**src/rtl/etap_pkg.sv**
```systemverilog
// Shared EJTAG TAP constants: DR channel indices and default scan lengths.
// dr_len_default() builds the packed per-channel length table used by etap_dr_router.
package etap_pkg;

   localparam int unsigned CH_IDCODE         = 0;
   localparam int unsigned CH_IMPCODE        = 1;
   localparam int unsigned CH_ADDRESS        = 2;
   localparam int unsigned CH_DATA           = 3;
   localparam int unsigned CH_CONTROL        = 4;
   localparam int unsigned CH_EJTAGBOOT      = 5;
   localparam int unsigned CH_SAMPLE_PRELOAD = 6;
   localparam int unsigned CH_BYPASS         = 7;

   localparam int unsigned DEFAULT_DR_LEN = 32;
   localparam int unsigned BYPASS_DR_LEN  = 1;

   // Upper bound on the packed length table width (channels x counter width).
   localparam int unsigned DR_LEN_MAX_W = 256;

   // Every channel expects DEFAULT_DR_LEN bits except the bypass slot.
   function automatic logic [DR_LEN_MAX_W-1:0] dr_len_default(
      input int unsigned num_dr,
      input int unsigned cnt_w,
      input int unsigned bypass_ch
   );
      logic [DR_LEN_MAX_W-1:0] tbl;
      int unsigned             len;
      tbl = '0;
      for (int unsigned i = 0; i < num_dr; i++) begin
         len = (i == bypass_ch) ? BYPASS_DR_LEN : DEFAULT_DR_LEN;
         len = len & ((32'd1 << cnt_w) - 32'd1);
         tbl = tbl | (DR_LEN_MAX_W'(len) << (i * cnt_w));
      end
      return tbl;
   endfunction

endpackage

```
**src/rtl/etap_dr_router_if.sv**
```systemverilog
// DR routing bus between the TAP controller / IR decoder (master) and the router (slave).
interface etap_dr_router_if #(
   parameter int unsigned NUM_DR = 8,
   parameter int unsigned SEL_W  = 4,
   parameter int unsigned CNT_W  = 8
);

   logic              test_logic_reset;
   logic [SEL_W-1:0]  ir_sel;
   logic              update_ir;
   logic              capture_dr;
   logic              shift_dr;
   logic              update_dr;
   logic [NUM_DR-1:0] s_data_in;

   logic [NUM_DR-1:0] capture_en_out;
   logic [NUM_DR-1:0] shift_en_out;
   logic [NUM_DR-1:0] update_en_out;
   logic              s_data_out;
   logic              s_data_oe;
   logic [SEL_W-1:0]  sel_cur;
   logic [CNT_W-1:0]  scan_len;
   logic              len_err;

   modport master (
      output test_logic_reset, ir_sel, update_ir, capture_dr, shift_dr, update_dr, s_data_in,
      input  capture_en_out, shift_en_out, update_en_out, s_data_out, s_data_oe,
             sel_cur, scan_len, len_err
   );

   modport slave (
      input  test_logic_reset, ir_sel, update_ir, capture_dr, shift_dr, update_dr, s_data_in,
      output capture_en_out, shift_en_out, update_en_out, s_data_out, s_data_oe,
             sel_cur, scan_len, len_err
   );

endinterface

```
**src/rtl/etap_scan_counter.sv**
```systemverilog
// Per-scan shifted-bit counter with saturation and DR length check.
// Only instantiated when ETAP_DR_LEN_CHECK_EN is defined.
module etap_scan_counter #(
   parameter int unsigned             NUM_DR = 8,
   parameter int unsigned             SEL_W  = 4,
   parameter int unsigned             CNT_W  = 8,
   parameter logic [NUM_DR*CNT_W-1:0] DR_LEN = '0
) (
   input  logic             tck,
   input  logic             trst_n,
   input  logic             tlr_i,
   input  logic             capture_i,
   input  logic             shift_i,
   input  logic             update_i,
   input  logic [SEL_W-1:0] sel_i,
   output logic [CNT_W-1:0] scan_len_o,
   output logic             len_err_o
);

   logic [CNT_W-1:0] cnt_q, cnt_d;
   logic             len_err_q, len_err_d;
   logic [CNT_W-1:0] exp_len_c;

   // Expected length of the active channel.
   always_comb begin
      exp_len_c = '0;
      for (int unsigned i = 0; i < NUM_DR; i++) begin
         if (sel_i == SEL_W'(i)) begin
            exp_len_c = DR_LEN[i*CNT_W +: CNT_W];
         end
      end
   end

   // Capture restarts the count; shifting saturates instead of wrapping.
   always_comb begin
      cnt_d     = cnt_q;
      len_err_d = len_err_q;
      if (capture_i) begin
         cnt_d = '0;
      end else if (shift_i && (cnt_q != '1)) begin
         cnt_d = cnt_q + CNT_W'(1);
      end
      if (tlr_i) begin
         len_err_d = 1'b0;
      end else if (update_i) begin
         len_err_d = (cnt_q != exp_len_c);
      end
   end

   always_ff @(posedge tck or negedge trst_n) begin
      if (!trst_n) begin
         cnt_q     <= '0;
         len_err_q <= 1'b0;
      end else begin
         cnt_q     <= cnt_d;
         len_err_q <= len_err_d;
      end
   end

   assign scan_len_o = cnt_q;
   assign len_err_o  = len_err_q;

endmodule

```
**src/rtl/etap_dr_router.sv**
```systemverilog
// EJTAG TAP data-register router: channel select, one-hot strobe fan-out, retimed TDO.
// Scan-length counting and len_err are built only when ETAP_DR_LEN_CHECK_EN is defined.
module etap_dr_router
   import etap_pkg::*;
#(
   parameter int unsigned             NUM_DR    = 8,
   parameter int unsigned             SEL_W     = 4,
   parameter int unsigned             CNT_W     = 8,
   parameter int unsigned             IDCODE_CH = CH_IDCODE,
   parameter int unsigned             BYPASS_CH = CH_BYPASS,
   parameter logic [NUM_DR*CNT_W-1:0] DR_LEN    =
      (NUM_DR*CNT_W)'(dr_len_default(NUM_DR, CNT_W, BYPASS_CH))
) (
   input  logic              tck,
   input  logic              trst_n,
   etap_dr_router_if.slave   dr
);

   logic [SEL_W-1:0]  sel_q, sel_d;
   logic              tdo_q, tdo_d;
   logic              oe_q;
   logic [NUM_DR-1:0] ch_hit_c;
   logic              tdo_bit_c;
   logic              dr_active_c;

   for (genvar g = 0; g < NUM_DR; g++) begin : g_ch_hit
      assign ch_hit_c[g] = (sel_q == SEL_W'(g));
   end

   assign dr.capture_en_out = {NUM_DR{dr.capture_dr}} & ch_hit_c;
   assign dr.shift_en_out   = {NUM_DR{dr.shift_dr}}   & ch_hit_c;
   assign dr.update_en_out  = {NUM_DR{dr.update_dr}}  & ch_hit_c;
   assign tdo_bit_c         = |(dr.s_data_in & ch_hit_c);
   assign dr_active_c       = dr.capture_dr | dr.shift_dr | dr.update_dr;

   // An IR update overlapping any DR strobe is illegal and leaves the selection alone.
   always_comb begin
      sel_d = sel_q;
      tdo_d = tdo_q;
      if (dr.test_logic_reset) begin
         sel_d = SEL_W'(IDCODE_CH);
      end else if (dr.update_ir && !dr_active_c) begin
         sel_d = (32'(dr.ir_sel) < NUM_DR) ? dr.ir_sel : SEL_W'(BYPASS_CH);
      end
      if (dr.shift_dr) begin
         tdo_d = tdo_bit_c;
      end
   end

   always_ff @(posedge tck or negedge trst_n) begin
      if (!trst_n) begin
         sel_q <= SEL_W'(IDCODE_CH);
         tdo_q <= 1'b0;
         oe_q  <= 1'b0;
      end else begin
         sel_q <= sel_d;
         tdo_q <= tdo_d;
         oe_q  <= dr.shift_dr;
      end
   end

   assign dr.sel_cur    = sel_q;
   assign dr.s_data_out = tdo_q;
   assign dr.s_data_oe  = oe_q;

`ifdef ETAP_DR_LEN_CHECK_EN
   etap_scan_counter #(
      .NUM_DR (NUM_DR),
      .SEL_W  (SEL_W),
      .CNT_W  (CNT_W),
      .DR_LEN (DR_LEN)
   ) u_scan_counter (
      .tck        (tck),
      .trst_n     (trst_n),
      .tlr_i      (dr.test_logic_reset),
      .capture_i  (dr.capture_dr),
      .shift_i    (dr.shift_dr),
      .update_i   (dr.update_dr),
      .sel_i      (sel_q),
      .scan_len_o (dr.scan_len),
      .len_err_o  (dr.len_err)
   );
`else
   // The length table has no consumer without the checker.
   logic unused_dr_len;
   assign unused_dr_len = ^DR_LEN;
   assign dr.scan_len   = '0;
   assign dr.len_err    = 1'b0;
`endif

endmodule

```
**src/flat_wrapper.sv**
```systemverilog
// flat-port wrapper written by rule: the top's interface ports become plain ports
module etap_dr_router_flat import etap_pkg::*;
#(
   parameter int unsigned             NUM_DR    = 8,
   parameter int unsigned             SEL_W     = 4,
   parameter int unsigned             CNT_W     = 8,
   parameter int unsigned             IDCODE_CH = CH_IDCODE,
   parameter int unsigned             BYPASS_CH = CH_BYPASS,
   parameter logic [NUM_DR*CNT_W-1:0] DR_LEN    =
      (NUM_DR*CNT_W)'(dr_len_default(NUM_DR, CNT_W, BYPASS_CH))
)
  (tck, trst_n, dr_test_logic_reset, dr_ir_sel, dr_update_ir, dr_capture_dr, dr_shift_dr, dr_update_dr, dr_s_data_in, dr_capture_en_out, dr_shift_en_out, dr_update_en_out, dr_s_data_out, dr_s_data_oe, dr_sel_cur, dr_scan_len, dr_len_err);
  etap_dr_router_if #(.NUM_DR(NUM_DR), .SEL_W(SEL_W), .CNT_W(CNT_W)) dr_i ();
  input  logic tck;
  input  logic trst_n;
  input wire logic [$bits(dr_i.test_logic_reset)-1:0] dr_test_logic_reset;
  input wire logic [$bits(dr_i.ir_sel)-1:0] dr_ir_sel;
  input wire logic [$bits(dr_i.update_ir)-1:0] dr_update_ir;
  input wire logic [$bits(dr_i.capture_dr)-1:0] dr_capture_dr;
  input wire logic [$bits(dr_i.shift_dr)-1:0] dr_shift_dr;
  input wire logic [$bits(dr_i.update_dr)-1:0] dr_update_dr;
  input wire logic [$bits(dr_i.s_data_in)-1:0] dr_s_data_in;
  output wire logic [$bits(dr_i.capture_en_out)-1:0] dr_capture_en_out;
  output wire logic [$bits(dr_i.shift_en_out)-1:0] dr_shift_en_out;
  output wire logic [$bits(dr_i.update_en_out)-1:0] dr_update_en_out;
  output wire logic [$bits(dr_i.s_data_out)-1:0] dr_s_data_out;
  output wire logic [$bits(dr_i.s_data_oe)-1:0] dr_s_data_oe;
  output wire logic [$bits(dr_i.sel_cur)-1:0] dr_sel_cur;
  output wire logic [$bits(dr_i.scan_len)-1:0] dr_scan_len;
  output wire logic [$bits(dr_i.len_err)-1:0] dr_len_err;
  assign dr_i.test_logic_reset = dr_test_logic_reset;
  assign dr_i.ir_sel = dr_ir_sel;
  assign dr_i.update_ir = dr_update_ir;
  assign dr_i.capture_dr = dr_capture_dr;
  assign dr_i.shift_dr = dr_shift_dr;
  assign dr_i.update_dr = dr_update_dr;
  assign dr_i.s_data_in = dr_s_data_in;
  assign dr_capture_en_out = dr_i.capture_en_out;
  assign dr_shift_en_out = dr_i.shift_en_out;
  assign dr_update_en_out = dr_i.update_en_out;
  assign dr_s_data_out = dr_i.s_data_out;
  assign dr_s_data_oe = dr_i.s_data_oe;
  assign dr_sel_cur = dr_i.sel_cur;
  assign dr_scan_len = dr_i.scan_len;
  assign dr_len_err = dr_i.len_err;
  etap_dr_router #(.NUM_DR(NUM_DR), .SEL_W(SEL_W), .CNT_W(CNT_W), .IDCODE_CH(IDCODE_CH), .BYPASS_CH(BYPASS_CH), .DR_LEN(DR_LEN)) u_core (.tck(tck), .trst_n(trst_n), .dr(dr_i));
endmodule
```
**config.mk**
```make
export PLATFORM = ihp-sg13g2
export DESIGN_NAME = etap_dr_router_flat
export DESIGN_NICKNAME = d
export VERILOG_FILES = /design/src/rtl/etap_pkg.sv /design/src/rtl/etap_dr_router_if.sv /design/src/rtl/etap_scan_counter.sv /design/src/rtl/etap_dr_router.sv /design/src/flat_wrapper.sv
export SDC_FILE = /design/constraint.sdc
export NUM_CORES = 1
export LEC_CHECK = 0
export BUFFER_PORTS_ARGS = -buffer_cell sg13g2_buf_4
export CAP_MARGIN = 20
export CORE_AREA = 25 25 88 91
export DETAILED_ROUTE_END_ITERATION = 10
export DIE_AREA = 0 0 113 116
export GPL_TIMING_DRIVEN = 0
export PLACE_DENSITY = 0.62
export SLEW_MARGIN = 10
export SYNTH_ARGS = -nofsm -noshare
export SYNTH_HDL_FRONTEND = slang
export SYNTH_SLANG_ARGS = --single-unit
```
**constraint.sdc**
```tcl
create_clock -name tck -period 0.8 [get_ports tck]
set_input_delay 0.16 -clock tck [delete_from_list [all_inputs] [get_ports tck]]
set_output_delay 0.16 -clock tck [all_outputs]
set_load 0.01 [all_outputs]
```
## Word level (Yosys, flattened, before mapping)

Index checks and enable logic that the tools add are counted.

| operators by class | value |
|---|---|
| order comparisons | 1 |
| eq/ne operators | 7 |
| mux-type cells | 3 |
| bitwise operators | 6 |
| reductions and logical operators | 5 |

Operators by type and width:

| kind | count |
|---|---|
| 8-bit AND | 4 |
| 4-bit by 3-bit == test with 1-bit output (second input constant) | 4 |
| 4-bit two-way mux | 3 |
| 4-bit by 2-bit == test with 1-bit output (second input constant) | 2 |
| 8-bit OR reduction | 1 |
| 4-bit by 1-bit == test with 1-bit output (second input constant) | 1 |
| 4-bit logical NOT | 1 |
| 4-bit less-than comparator (second input constant) | 1 |
| 1-bit bitwise OR | 2 |
| 2-bit nonzero test | 1 |
| 1-bit logical AND | 1 |
| 1-bit logical NOT | 1 |

| word-level totals | value |
|---|---|
| register bits | 6 |
| output and inout bits | 39 |
| word-level logic and storage cells | 25 |

## Logic depth before layout (Yosys ltp)

| logic depth | value |
|---|---|
| depth after elaboration | 6 |
| gate-level depth with buffers | 5 |
| gate-level depth less buffers | 4 |

## Worst setup path before layout

No wires, ideal clock.

| path | value |
|---|---|
| path type | register to register |
| start point | reg u_core.sel_q[2], in the netlist u_core.dr.sel_cur[2] |
| end point | reg u_core.tdo_q, in the netlist u_core.dr.s_data_out |
| data arrival time | 715 ps |
| required time | 682 ps |
| slack | -34 ps |
| cell stages (with the launch flop) | 6 |
| buffers on the path | 1 |
| clock period less this slack | 834 ps |
| path through | dfrbpq_1 > buf_16 > mux2_1 > o21ai_1 > nor4_1 > nand2b_1 |

| on the way | value |
|---|---|
| cells in the longest elaborated chain, start to end | 3 |
| elaborated cells between the ends (all ways) | 10 |

Ends and longest elaborated chain:

| element | RTL line | text |
|---|---|---|
| from (decl) | etap_dr_router.sv:19 | `logic [SEL_W-1:0] sel_q, sel_d;` |
| from (signal assigned) | etap_dr_router.sv:52 | `sel_q <= SEL_W'(IDCODE_CH);` |
| from (signal assigned) | etap_dr_router.sv:56 | `sel_q <= sel_d;` |
| 4-bit by 1-bit == test with 1-bit output (tied with other cells) | etap_dr_router.sv:27 | `assign ch_hit_c[g] = (sel_q == SEL_W'(g));` |
| 8-bit AND (*) | etap_dr_router.sv:33 | `assign tdo_bit_c = \|(dr.s_data_in & ch_hit_c);` |
| 8-bit OR reduction (*) | etap_dr_router.sv:33 |  |
| to (signal assigned) | etap_dr_router.sv:57 | `tdo_q <= tdo_d;` |
| to (decl) | etap_dr_router.sv:20 | `logic tdo_q, tdo_d;` |

Mark *: on every way between the ends. The rest lies on a longest branch, timed or not.
A chain may end at the register's enable or synchronous reset.

## Worst setup path after layout

| path | value |
|---|---|
| start point | reg u_core.sel_q[1], in the netlist u_core.dr.sel_cur[1] |
| end point | out dr_capture_en_out[5] |

| on the way | value |
|---|---|
| cells in the longest elaborated chain, start to end | 2 |

Ends and longest elaborated chain:

| element | RTL line | text |
|---|---|---|
| 4-bit by 3-bit == test with 1-bit output | etap_dr_router.sv:27 |  |
| 8-bit AND | etap_dr_router.sv:30 | `assign dr.capture_en_out = {NUM_DR{dr.capture_dr}} & ch_hit_c;` |
| to (decl) | flat_wrapper.sv:23 | `output wire logic [$bits(dr_i.capture_en_out)-1:0] dr_capture_en_out;` |

No other way between the ends.

==> impl_metrics.csv <==
group,metric,value,unit
outcome,status,"finished, violations left",
outcome,violations,"setup timing",
sta,final.setup_skew,0.002320,ns
logic_synthesis,synth_warnings,1,
floorplan,tap-cell-count,0,
placement,portBuffers,47,
worst_setup_path,r2r_slack,-0.09,ns
logic_synthesis,synth-compound-area-share,11.24,%
logic_synthesis,synth-xor-area-share,0,%
sta,fmax,1077,MHz
clock_network,clock_sinks,5,
pwr,p_per_area,354.4,nW/um2
logic_synthesis,ys_types,20,
logic_synthesis,synthSimpleGateAreaFrac,40.16,%
clock_network,postCtsHoldBufs,0,
worst_setup_path,worstPathRequired,0.64,ns
floorplan,num_io_pins,58,
clock_network,root_buffer,"buf_2",
sta,rsz0062_at_grt,"yes",
floorplan,fp.dieArea,13110,um2
final_layout,fillers,243,
min_path,hold_class,"input pin to flop",
global_routing,grt_overflow_total,0,
worst_setup_path,crit_arrival,0.77,ns
worst_setup_path,path_max_fanout,7,
sta,whs,0.1293,ns
route,drt_wl_total,4054,um
route,vias,698,
floorplan,die_h,116,um
route,viasPerCell,4.623,
final_layout,antenna_cells,0,
final_layout,finalNetCount,171,
global_routing,grt_max_degree,8,
route,drt_iter0_drc,33,
sta,hold_viol,0,
clock_network,cts_buffers,3,
floorplan,die_x,113,um
floorplan,start_util,22.53,%
pwr,finalPower,729.9,uW
final_layout,area_growth,127.9,%
worst_setup_path,path_cells,"nand2b_2 -> nor2_2 -> buf_4",
worst_setup_path,r2r-end,"u_core.dr.s_data_out",
final_layout,multi_input_area,611.5,um2
worst_setup_path,crit_end,"dr_capture_en_out[5]",
final_layout,drive_above_1_share,63.58,%
worst_setup_path,critPathCaptureType,"output port",
sta,slew_viol_final,0,
logic_synthesis,synth_area,903.6,um2
pwr,irDropWorstVdd,1565,uV
job,maxCapViolations,0,
sta,period_share,116.1,%
logic_synthesis,yosysSeqAreaShare,27.11,%
floorplan,coreArea,4010,um2
worst_setup_path,reg2reg_from,"u_core.dr.sel_cur[2]",
sta,setup_violations,25,
route,drc,0,
global_routing,antenna_found_initial,0,
logic_synthesis,synth_seq_cells,5,
sta,period_needed,0.9287,ns
worst_setup_path,worst_path_largest_cell_delay,0.21,ns
final_layout,seqCellArea,250.4,um2
clock_network,cts_buffer_depth,2,
pwr,p_leak,0.1437,uW
logic_synthesis,synth.mux.area_fraction,4.217,%
sta,drv_fanout,0,
worst_setup_path,cp-startpoint,"u_core.dr.sel_cur[1]",
worst_setup_path,startpoint_type,"flop",
route,wl_metal2,2239,um
logic_synthesis,synthCells,78,
route,wl_metal4,2,um
global_routing,first_global_vias,763,
sta,setup_ws,-0.1287,ns
global_routing,grt_pass1_wl,5868,um
floorplan,rows,17,
route,wire_per_inst,26.85,um
route,wl_metal3,1812,um
route,antenna_left,0,
clock_network,cts_max_level,1,
worst_setup_path,reg2regPathDepth,6,
sta,slew-limit-headroom,90.66,%
clock_network,tritoncts,"built",
worst_setup_path,worst_path_max_delay_cell,"nand2b_2",
placement,globalplace.congestion,0.5600,
logic_synthesis,syn_avg_cell_area,11.58,um2
placement,place_hpwl,3193,um
worst_setup_path,crit_type,"flop to output port",
clock_network,clkTransAtPathRegs,0.04,ns
sta,tightest_slew,0.2342,ns
logic_synthesis,synth_comb_area_leader,"simple AND/OR/NAND/NOR gates",
clock_network,clk_latency,0.15,ns
global_routing,grt_use_total,4.282,%
route,firstDrtPassIters,3,
final_layout,final_util,51.36,%
sequential cells by signal (all words and copies together), names as in the netlist:
register,cells
u_core.dr.sel_cur,3
u_core.dr.s_data_out,1
u_core.dr.s_data_oe,1
area by class of cell:
cell class,count,share of cell area [%]
repair buffers,61,46.96
clock buffers,3,1.322
multi-input cells,57,29.69
tie cells,10,3.524
clock inverters,1,0.2643
inverters,3,1.410
plain buffers,11,4.670
flip-flops and latches,5,12.16
cells in the final DEF (no fill, tap or decap), drive strengths merged:
| cell type | netlist | layout |
|---|---|---|
| nand2b | 7 | 7 |
| nor2 | 26 | 26 |
| nand2 | 7 | 7 |
| or2 | 1 | 1 |
| nand3 | 1 | 1 |
| mux2 | 2 | 2 |
| o21ai | 5 | 5 |
| dfrbpq | 5 | 5 |
| nor4 | 2 | 2 |
| buf | 12 | 75 |
| a21oi | 5 | 5 |
| inv | 3 | 4 |
| a22oi | 1 | 1 |
| tielo | 1 | 10 |
kinds of logic after synthesis:
logic type / count (synthesis)
AND/OR/NAND/NOR: 44
buffers and inverters: 15
AO/OA/AOI/OAI: 11
flip-flops: 5
multiplexers: 2
other: 1
metrics by stage:
step | cell area (um2) | cells | setup slack, ns | TNS [ns]
after floorplan | 972.5 | 87 | 0.006037 | 0
after global placement | 1655 | 134 | -0.06665 | -0.4318
after detailed placement | 1662 | 135 | -0.2025 | -4.070
after CTS | 1978 | 150 | -0.1067 | -2.185
after global routing | 2059 | 151 | -0.1762 | -3.502
final | 2059 | 151 | -0.1287 | -2.289
where the power goes:
part | total [uW] | internal (uW) | switching [uW]
combinational | 228 | 132 | 96.0
clock | 142 | 77.2 | 65.0
sequential | 360 | 353 | 6.40
synth_stat cells:
cell / number / area [um2]
a21oi_1: 5 / 45.36
a22oi_1: 1 / 10.85
buf_1: 10 / 72.58
buf_16: 1 / 45.36
buf_4: 1 / 14.52
dfrbpq_1: 5 / 244.9
inv_1: 3 / 16.33
mux2_1: 1 / 18.14
mux2_2: 1 / 19.96
nand2_1: 6 / 43.55
nand2_2: 1 / 10.89
nand2b_1: 6 / 54.43
nand2b_2: 1 / 14.52
nand3_1: 1 / 9.072
nor2_1: 26 / 188.7
nor4_1: 1 / 10.89
nor4_2: 1 / 21.77
o21ai_1: 5 / 45.36
or2_1: 1 / 9.072
tielo: 1 / 7.258
layer usage:
| metal | GRT usage [%] | share of wire (%) | vias up |
|---|---|---|---|
| Metal4 | 0 | 0.049 | 0 |
| Metal1 | - | - | 381 |
| Metal5 | 0 | 0 | - |
| Metal3 | 6.859 | 45 | 2 |
| Metal2 | 10.62 | 55 | 315 |
how the worst min path moves through the flow:
stage	cells past startpoint	slack [ns]	start	endpoint
after global routing	1	0.12	dr_shift_dr	u_core.dr.s_data_oe
final	1	0.13	dr_shift_dr	u_core.dr.s_data_oe
after detailed placement	1	0.28	dr_shift_dr	u_core.dr.s_data_oe
after CTS	1	0.13	dr_shift_dr	u_core.dr.s_data_oe
after floorplan	0	0.19	dr_shift_dr	u_core.dr.s_data_oe
after global placement	1	0.28	dr_shift_dr	u_core.dr.s_data_oe
critical path, delay by kind of cell, from the launching register on:
kind | cells | cell delay (ns)
buffers and inverters | 1 | 0.11
flip-flops | 1 | 0.20
AND/OR/NAND/NOR | 2 | 0.30
timing repair:
action / in CTS / in global routing
resized for setup: 44 / 11
pin swaps: 13 / 7
setup buffers: 12 / 2
setup endpoints to repair: 25 / 27
(Power assumes the default switching activity.)
